==> src/rtl/bin_to_bcd_seq.sv <==
// Sequential binary-to-BCD converter (shift-and-add-3) with handshake.
// Ports: clock, resetn, start, bin in; ready, done, bcd, sign, overflow, ndigits out.
module bin_to_bcd_seq #(
  parameter int BIN_WIDTH   = 16,
  parameter int BCD_DIGITS  = 5,
  parameter int SIGNED_MODE = 0,
  localparam int NDW = $clog2(BCD_DIGITS + 1),
  localparam int CW  = $clog2(BIN_WIDTH + 1),
  localparam int BW  = 4 * BCD_DIGITS
) (
  input  logic                 clock,
  input  logic                 resetn,
  input  logic                 start,
  input  logic [BIN_WIDTH-1:0] bin,
  output logic                 ready,
  output logic                 done,
  output logic [BW-1:0]        bcd,
  output logic                 sign,
  output logic                 overflow,
  output logic [NDW-1:0]       ndigits
);

  typedef enum logic [1:0] {
    IDLE,
    SHIFT,
    ADJUST,
    DONE
  } state_t;

  state_t               state_q, state_d;
  logic [BW-1:0]        bcdw_q, bcdw_d;
  logic [BIN_WIDTH-1:0] binw_q, binw_d;
  logic [CW-1:0]        cnt_q, cnt_d;
  logic                 stk_q, stk_d;
  logic                 sgnw_q, sgnw_d;
  logic [BW-1:0]        bcd_q, bcd_d;
  logic                 sign_q, sign_d;
  logic                 ovf_q, ovf_d;
  logic                 neg;

  always_ff @(posedge clock) begin
    if (!resetn) begin
      state_q <= IDLE;
      bcdw_q  <= '0;
      binw_q  <= '0;
      cnt_q   <= '0;
      stk_q   <= 1'b0;
      sgnw_q  <= 1'b0;
      bcd_q   <= '0;
      sign_q  <= 1'b0;
      ovf_q   <= 1'b0;
    end else begin
      state_q <= state_d;
      bcdw_q  <= bcdw_d;
      binw_q  <= binw_d;
      cnt_q   <= cnt_d;
      stk_q   <= stk_d;
      sgnw_q  <= sgnw_d;
      bcd_q   <= bcd_d;
      sign_q  <= sign_d;
      ovf_q   <= ovf_d;
    end
  end

  // A negative input is never zero, so the latched sign is
  // automatically 0 for a zero magnitude.
  assign neg = (SIGNED_MODE != 0) && bin[BIN_WIDTH-1];

  always_comb begin
    state_d = state_q;
    bcdw_d  = bcdw_q;
    binw_d  = binw_q;
    cnt_d   = cnt_q;
    stk_d   = stk_q;
    sgnw_d  = sgnw_q;
    bcd_d   = bcd_q;
    sign_d  = sign_q;
    ovf_d   = ovf_q;
    unique case (state_q)
      IDLE: begin
        if (start) begin
          binw_d  = neg ? (~bin + 1'b1) : bin;
          sgnw_d  = neg;
          bcdw_d  = '0;
          cnt_d   = '0;
          stk_d   = 1'b0;
          state_d = SHIFT;
        end
      end
      SHIFT: begin
        bcdw_d = {bcdw_q[BW-2:0], binw_q[BIN_WIDTH-1]};
        binw_d = binw_q << 1;
        stk_d  = stk_q | bcdw_q[BW-1];
        cnt_d  = cnt_q + 1'b1;
        if (cnt_d == CW'(BIN_WIDTH)) begin
          // Final shift: publish straight into the result registers.
          state_d = DONE;
          bcd_d   = bcdw_d;
          sign_d  = sgnw_q;
          ovf_d   = stk_d;
        end else begin
          state_d = ADJUST;
        end
      end
      ADJUST: begin
        for (int i = 0; i < BCD_DIGITS; i++) begin
          if (bcdw_q[4*i +: 4] > 4'd4)
            bcdw_d[4*i +: 4] = bcdw_q[4*i +: 4] + 4'd3;
        end
        state_d = SHIFT;
      end
      DONE: state_d = IDLE;
      default: state_d = IDLE;
    endcase
  end

  always_comb begin
    ndigits = NDW'(1);
    for (int i = 1; i < BCD_DIGITS; i++) begin
      if (bcd_q[4*i +: 4] != 4'd0)
        ndigits = NDW'(i + 1);
    end
  end

  assign ready    = (state_q == IDLE);
  assign done     = (state_q == DONE);
  assign bcd      = bcd_q;
  assign sign     = sign_q;
  assign overflow = ovf_q;

endmodule

==> config.mk <==
export PLATFORM = asap7
export DESIGN_NAME = bin_to_bcd_seq
export DESIGN_NICKNAME = d
export VERILOG_FILES = /design/src/rtl/bin_to_bcd_seq.sv
export SDC_FILE = /design/constraint.sdc
export NUM_CORES = 1
export LEC_CHECK = 0
export BUFFER_PORTS_ARGS = -buffer_cell BUFx2_ASAP7_75t_R
export CORE_ASPECT_RATIO = 1.2
export CORE_MARGIN = 2
export CORE_UTILIZATION = 30
export CORNER = TC
export DETAILED_ROUTE_END_ITERATION = 8
export GPL_TIMING_DRIVEN = 0
export MAX_ROUTING_LAYER = M5
export PLACE_DENSITY_LB_ADDON = 0.2
export SLEW_MARGIN = 15
export SYNTH_ARGS = -nofsm -noshare
export SYNTH_HDL_FRONTEND = slang
export SYNTH_SLANG_ARGS = --single-unit
==> constraint.sdc <==
# times in ps, capacitances in fF
create_clock -name clock -period 335 [get_ports clock]
set_clock_uncertainty 20 [all_clocks]
set_input_delay 67 -clock clock [delete_from_list [all_inputs] [get_ports clock]]
set_output_delay 67 -clock clock [all_outputs]
set_load 2 [all_outputs]
* Word-level counts from Yosys, hierarchy flattened
Index checks and enable logic that the tools add are counted.
Widths: inputs -> output; s select.
** Word-level totals
- Bits in registers :: 65
- Bits of input ports :: 19
- Output and inout port bits :: 27
- Word-level logic and storage cells :: 67
** Operators by class
- Add/sub/neg operators :: 6
- Order comparisons :: 5
- Equal/unequal tests :: 10
- Muxes and demuxes :: 20
- Bitwise operators :: 1
- Reduce and logical (&&, ||, !) cells :: 14
** Operators with widths (number)
- $pmux 20 s3 :: 1
- $pmux 16 s2 :: 1
- $add 4x2->4 const B :: 5
- $gt 4x3->1 const B :: 5
- $mux 20 :: 1
- $mux 4 :: 5
- $mux 16 :: 1
- $reduce_bool 4->1 :: 4
- $reduce_and 3->1 :: 5
- $ne 2x2->1 const B :: 6
- $pmux 5 s2 :: 1
- $mux 3 :: 3
- $pmux 2 s4 :: 1
- $add 5x1->5 const B :: 1
- $eq 5x5->1 const B :: 1
- $mux 5 :: 1
- $eq 2x2->1 const B :: 2
- $mux 2 :: 2
- $reduce_and 2->1 :: 2
- $reduce_bool 3->1 :: 1
- $eq 2x1->1 const B :: 1
- $logic_not 2->1 :: 1
- $mux 1 :: 2
- $pmux 1 s2 :: 1
- 2 further kinds :: 2

* Longest topological paths before layout
Gate-level depths: netlist (run 1).
- Word-level depth :: 5
- Mapped depth :: 7
- Mapped depth without buffers :: 4

* Worst setup path after synthesis (run 1)
Ideal clock, no wire load.
- Kind :: flip-flop to flip-flop
- Start :: reg state_q[0]
- End :: reg bcdw_q[4]
- Data arrival time :: 235.8 ps
- Slack :: 59.1 ps
- Cell stages (with the launch flop) :: 7
- Buffers on the path :: 2
- Period minus slack after synthesis :: 275.9 ps
- Cell sequence :: DFFHQNx1 -> BUFx3 -> INVx1 -> AND2x2 -> BUFx3 -> AO22x1 -> OA211x2
** On the way
- Cells in the longest elaborated chain, start to end :: 3
- Elaborated cells on any way between the ends :: 8
- Those cells by class :: eq/ne: 4; mux: 1; reduce/logical: 3
** Ends and longest elaborated chain
- start: declaration :: line 30 : state_t state_q, state_d;
- start signal: assignment :: line 53 : state_q <= state_d;
- $eq 2x2->1 (tied with other cells) :: line 79 : unique case (state_q)
- $ne 2x2->1 (no source line) or $reduce_bool 3->1 (tied branches)
- $reduce_and 3->1 (no source line)
- end signal: assignment :: line 54 : bcdw_q <= bcdw_d;
- end: declaration :: line 31 : logic [BW-1:0] bcdw_q, bcdw_d;
Several ways; a longest one is shown, not always the timed one.
A chain may end at the register's enable or synchronous reset.

* Worst setup path after layout (run 1)
- Start :: reg bcd_q[11] (netlist: bcd[11])
- End :: out ndigits[0]
** On the way
- Cells in the longest elaborated chain, start to end :: 4
** Ends and longest elaborated chain
- start: declaration :: line 36 : logic [BW-1:0] bcd_q, bcd_d;
- start signal: assignment :: line 49 : bcd_q <= '0;
- start signal: assignment :: line 59 : bcd_q <= bcd_d;
- $reduce_bool 4->1 :: line 120 : if (bcd_q[4*i +: 4] != 4'd0)
- $mux 3 (3 in series) :: line 120
- end: declaration :: line 20 : output logic [NDW-1:0] ndigits
Every way passes these cells.

==> results of run 1 <==
through the flow:
step	power [W]	util	hold WS [ps]	setup slack, ps	area, um^2
after detailed placement	0.000366	0.343	55.4	25.9	56.7
final	0.000503	0.351	22.3	23.2	58.1
after CTS	0.000506	0.351	20.2	20.1	58.1
after global routing	0.000520	0.351	19.1	11.6	58.1
after floorplan	0.000348	-	52.2	59.1	50.5
after global placement	0.000365	0.343	54.8	23.5	56.7
final cells by class:
cell class | instances | area (um^2) | share of cell area
buffer | 33 | 2.61 | 0.0450
clock buffer | 15 | 1.40 | 0.0241
inverter | 69 | 3.03 | 0.0522
multi-input combinational | 256 | 25.9 | 0.445
sequential | 65 | 19.0 | 0.326
tap | 104 | 3.03 | 0.0522
tie | 1 | 0.0437 | 0.000753
timing repair buffer | 43 | 3.13 | 0.0540
layer usage:
metal / GRT usage / routed length (um)
M7: - / 0
M5: 0.0206 / 46
M4: 0.0177 / 102
M2: 0.116 / 504
M3: 0.101 / 563
M6: - / 0
worst max-delay path, delay by kind of cell (launching register included):
kind / cells / cell delay, ps
buffers and inverters: 2 / 35
AND/OR/NAND/NOR: 2 / 50
flip-flops: 1 / 62
AO/OA/AOI/OAI: 1 / 15
Yosys cell counts:
library cell   n
AOI21x1        1
XNOR2x2        5
OAI21x1        8
OA22x2         2
INVx2          1
TIELOx1        1
AO22x1         4
DFFHQNx1      65
NAND2x1       31
OA211x2       46
AND3x1        25
OR4x1          3
OA21x2        15
INVx1         68
AO21x1        31
BUFx3          9
NOR2x1        10
AOI22x1        2
NAND2x2        1
BUFx2         23
AO32x1         7
BUFx6f         1
OR3x1          9
AND2x2        22
AO221x1        5
AND4x1        14
OR2x2         14
NOR2x2         1
kinds of logic (layout without fill, tap and decap cells):
logic type	after synthesis	in the layout	synth area share
simple gates	130	130	0.232
other cells	1	1	0.000866
compound gates	121	121	0.264
flops	65	65	0.375
buf+inv	102	160	0.112
xor+xnor	5	5	0.0159
flip-flops by register name, indices dropped and copies added, names as in the netlist:
name	cells
binw_q	16
overflow	1
stk_q	1
bcdw_q	20
bcd	20
state_q	2
cnt_q	5
power groups by stage:
stage               Clock (W)  Sequential, W  Combinational, W
global placement            0       0.000262          0.000103
detailed placement          0       0.000262          0.000103
finish               0.000146       0.000253          0.000104
global route         0.000157       0.000254          0.000109
floorplan                   0       0.000262         0.0000865
CTS                  0.000149       0.000253          0.000104
final timing paths:
check | start | endpoint | cells after the start
worst min-delay path | bin[0] | binw_q[0] | 3
worst min register to register | bcd[3] | bcd[3] | 2
worst max-delay path | bcd[11] | ndigits[0] | 5
worst max register to register | cnt_q[1] | bcd[4] | 5
==> results by group, run 1 <==
Final layout
  – Fraction of layout instances using a drive strength above 1: 0.411
  – Most common cell after layout, fill and taps aside: BUFx2
  – Fin cells: 586
  – Most frequent cells in the layout: BUFx2 (71), INVx1 (68), DFFHQNx1 (65)
  – # diodes: 0
  – Nets: 497
  – P&R area growth vs syn: 15.0%
  – Fill cell count: 814

Floorplan
  – IO Pins: 46
  – Die Height: 18.2 um
  – Die area: 288 um^2
  – Starting Density: 0.305
  – Die W: 15.8 um
  – Core area: 165 um^2
  – Row Count: 52

STA
  – Final Max Slew Viols: 0
  – RSZ-0062 raised after global routing: false
  – Worst slew pin tran: 67.1 ps
  – Max-slew headroom: 0.790
  – Tcrit/Tclk final: 0.931
  – Final setup TNS: 0 ps
  – Setup violators final: 0
  – Crit path time final: 312 ps
  – Fmax: 3210 MHz
  – Final Hold Viols: 0

Synthesis
  – Synthesized area: 50.5 um^2
  – Area leader, netlist: DFFHQNx1
  – Syn Nets: 443
  – Sequential area share after synthesis: 0.375
  – Yosys reg bits: 65
  – Syn avg cell area: 0.119 um^2
  – Area share of the largest cell type after synthesis: 0.375
  – Mapped Cells: 424
  – Main area contributors after synthesis: DFFHQNx1 (38%), OA211x2 (11%), INVx1 (5.9%)
  – Ys Warns: 1
  – Synth unique cells: 28

CTS
  – Root Driver: BUFx4
  – Clk sinks: 65
  – Post-cts repair resize count: 0
  – Worst-path clk slew: 21 ps
  – Clock buffer count from CTS: 9
  – Setup Fix Bufs, Post-CTS: 0
  – TritonCTS clock tree: built
  – CTS H-tree depth: 3
  – Clock Latency Late Sink: 62 ps
  – Longest Clk Path Bufs: 2
  – Hold-fix buffers, CTS: 0

Pwr
  – Switch Pwr: 0.000141 W
  – Seq pwr share: 0.504
  – PD cells: 8670 nW/um^2
  – Cell-internal power: 0.000362 W
  – Maximum vdd ir drop: 0.00201 V
  – Comb power frac: 0.206
  – Net Sw Frac: 0.281
  – Lkg Pwr: 55.6 nW
  – Clock share of power: 0.291

Routing
  – DRT antenna net count: 0
  – Detailed-route wire length per cell: 2.08 um
  – Vias/cell: 6.58
  – Final wirelength: 1220 um
  – DR pass1 iterations: 3
  – Initial DRC Count: 82
  – # DRC: 0
  – Total number of vias: 3855

Critical path
  – Critical-path cell list: AND4x1 -> INVx1 -> OAI21x1 -> NAND2x1 -> BUFx2
  – Internal reg-to-reg setup slack: 26 ps
  – Slowest library cell on the worst path: DFFHQNx1
  – CP Max Fanout: 3
  – WP data arrival: 225 ps
  – CP peak stage delay: 62 ps
  – CP Class: register to output port
  – Setup crit start kind: register
  – Crit path capture type: output port
  – Required @ worst endpoint: 248 ps

Global routing
  – All-Layer GR Usage: 0.0681
  – Congestion Overflow GR: 0
  – First-pass GRT wire length: 1880 um
  – Vias in the first global route: 3620
  – Largest net degree at the start of global routing: 11

Placement
  – # port buffers: 43
  – Detail Placement HPWL: 892 um
  – Placed Instances: 571
  – Placer congestion estimate: 0.622

Outcome
  – Status: completed

Hold path
  – Hold Path Class: input pin to register

Run
  – Max_cap viols: 0
Power figures use the tool's default switching activity.
==> run 2: changes to the inputs <==
--- a/config.mk
+++ b/config.mk
@@ -8,3 +8,3 @@
 export BUFFER_PORTS_ARGS = -buffer_cell BUFx2_ASAP7_75t_R
-export CORE_ASPECT_RATIO = 1.2
+export CORE_ASPECT_RATIO = 0.75
 export CORE_MARGIN = 2
@@ -20 +20,2 @@
 export SYNTH_SLANG_ARGS = --single-unit
+export TNS_END_PERCENT = 1
--- a/constraint.sdc
+++ b/constraint.sdc
@@ -5,2 +5,2 @@
 set_output_delay 67 -clock clock [all_outputs]
-set_load 2 [all_outputs]
+set_load 0.5 [all_outputs]
==> run 2 against run 1 <==
Net effect: worst hold slack got worse by 2.0 ps; largest cell class unchanged; largest power group unchanged; register-to-register slack lost 3 ps; critical path type is now register to register; critical path depth up 1; core utilization fell by 0.15 points; non-clock buffer count unchanged; clock-buffer cell count unchanged; critical endpoint is now bcdw_q[0]; cell count fell by 3.6%; first-iteration DRC count is 12% higher; clock power increased by 14%; routed wire length up 3.9%; power up 4.2%.
==> results by group, run 2 (synthesis results as in run 1) <==
Placement
  – # port buffers: 43
  – Area after DPL: 56.0 um^2
  – Placer congestion estimate: 0.602
  – Detail Placement HPWL: 918 um

Critical path
  – CP peak stage delay: 66 ps
  – CP Class: register to register
  – Internal reg-to-reg setup slack: 22 ps
  – Critical-path cell list: BUFx3 -> INVx1 -> AND2x2 -> BUFx3 -> AO22x1 -> OA211x2
  – CP Max Fanout: 10
  – Slowest library cell on the worst path: DFFHQNx1
  – WP data arrival: 344 ps
  – Setup crit start kind: register
  – CP Buf/Inv Count: 3
  – Required @ worst endpoint: 366 ps
  – Crit path capture type: register
  – Most used cell, CP: BUFx3
  – Top Family by Delay on Critical Path: buffers and inverters

Final layout
  – Most frequent cells in the layout: INVx1 (68), BUFx2 (68), DFFHQNx1 (65)
  – Cell area after layout: 57.7 um^2
  – Nets: 497
  – # diodes: 0
  – Fraction of layout instances using a drive strength above 1: 0.412
  – Finished Core Util: 0.350
  – P&R area growth vs syn: 14.3%

Routing
  – DRT antenna net count: 0
  – DR pass1 iterations: 4
  – Detailed-route wire length per cell: 2.24 um
  – Final wirelength: 1260 um
  – DR WL M3: 551 um
  – Initial DRC Count: 92
  – Vias/cell: 6.98
  – Total number of vias: 3945
  – # DRC: 0
  – WL M2: 561 um
  – WL M4: 100 um

STA
  – RSZ-0062 raised after global routing: false
  – Worst slew pin tran: 68.0 ps
  – Tcrit/Tclk final: 0.934
  – Fmax: 3200 MHz
  – Setup violators final: 0
  – Final setup TNS: 0 ps
  – Final Hold Viols: 0
  – Crit path time final: 313 ps
  – Final Max Slew Viols: 0
  – Max-slew headroom: 0.788

Global routing
  – M3 usage: 0.0942
  – Largest net degree at the start of global routing: 11
  – M2 Usage GRT: 0.126
  – Congestion Overflow GR: 0
  – Global-route M4 utilization: 0.0230
  – Most used routing layer: M2
  – All-Layer GR Usage: 0.0696
  – First-pass GRT wire length: 1930 um
  – Vias in the first global route: 3656

CTS
  – TritonCTS clock tree: built
  – Worst-path clk slew: 22 ps
  – Root Driver: BUFx4
  – Longest Clk Path Bufs: 2
  – Setup Fix Bufs, Post-CTS: 0
  – CTS H-tree depth: 3
  – Hold-fix buffers, CTS: 0
  – Clock Latency Late Sink: 64 ps
  – Post-cts repair resize count: 0
  – Clk sinks: 65
  – Clock buffer count from CTS: 9

Pwr
  – Seq pwr share: 0.483
  – Switch Pwr: 0.000147 W
  – Comb power frac: 0.198
  – Cell-internal power: 0.000377 W
  – Clock share of power: 0.319
  – PD cells: 9080 nW/um^2
  – Lkg Pwr: 56.0 nW
  – Maximum vdd ir drop: 0.00251 V
  – Net Sw Frac: 0.280

Floorplan
  – IO Pins: 46
  – Core area: 165 um^2
  – Starting Density: 0.306
  – Row Count: 41
  – Die Height: 15.2 um
  – Die W: 19.0 um
  – Die area: 289 um^2

Outcome
  – Status: completed

Run
  – Max_cap viols: 0

Hold path
  – Hold Path Class: input pin to register
## run 2: cell types whose count changed in the layout (fill, tap and decap cells not counted)
cell    change
INVx3       +1
BUFx2       -3
BUFx4f      +2
BUFx10      +1
## run 2: power by group through the flow
stage / clock network (W) / registers (W) / logic [W]
2_1_floorplan: 0 / 0.000262 / 0.0000861
3_3_place_gp: 0 / 0.000262 / 0.000103
3_5_place_dp: 0 / 0.000262 / 0.000104
4_1_cts: 0.000170 / 0.000253 / 0.000104
5_1_grt: 0.000177 / 0.000254 / 0.000110
6_report: 0.000167 / 0.000253 / 0.000104
## run 2: area by class of cell
type                       instances  area, um^2
buffer                            33        2.61
clock buffer                      15        1.62
clock inverter                     1      0.0729
fill                             830         107
inverter                          69        3.03
multi-input combinational        256        25.9
sequential                        65        19.0
tap                               82        2.39
tie                                1      0.0437
timing repair buffer              43        3.13
## run 2: routing by layer
metal,share of wire,vias to the layer above
M1,-,1546
M2,0.44,2134
M3,0.44,213
M4,0.079,52
M5,0.040,0
M6,0,0
M7,0,-
## run 2: final timing paths
| kind | endpoint | cells after the start | from |
|---|---|---|---|
| max reg2reg | bcdw_q[0] | 6 | state_q[0] |
| min reg2reg | bcd[3] | 2 | bcd[3] |
| min | state_q[1] | 2 | resetn |
| max | bcdw_q[0] | 6 | state_q[0] |
## run 2: metrics by stage
step	setup slack (ps)	std cells	hold WS, ps	total power (W)
after floorplan	59.1	424	52.2	0.000348
after global placement	25.7	549	55.7	0.000365
after detailed placement	24.0	549	56.0	0.000366
after CTS	19.6	565	17.9	0.000527
after global routing	11.8	565	17.4	0.000540
final	22.2	565	20.3	0.000524
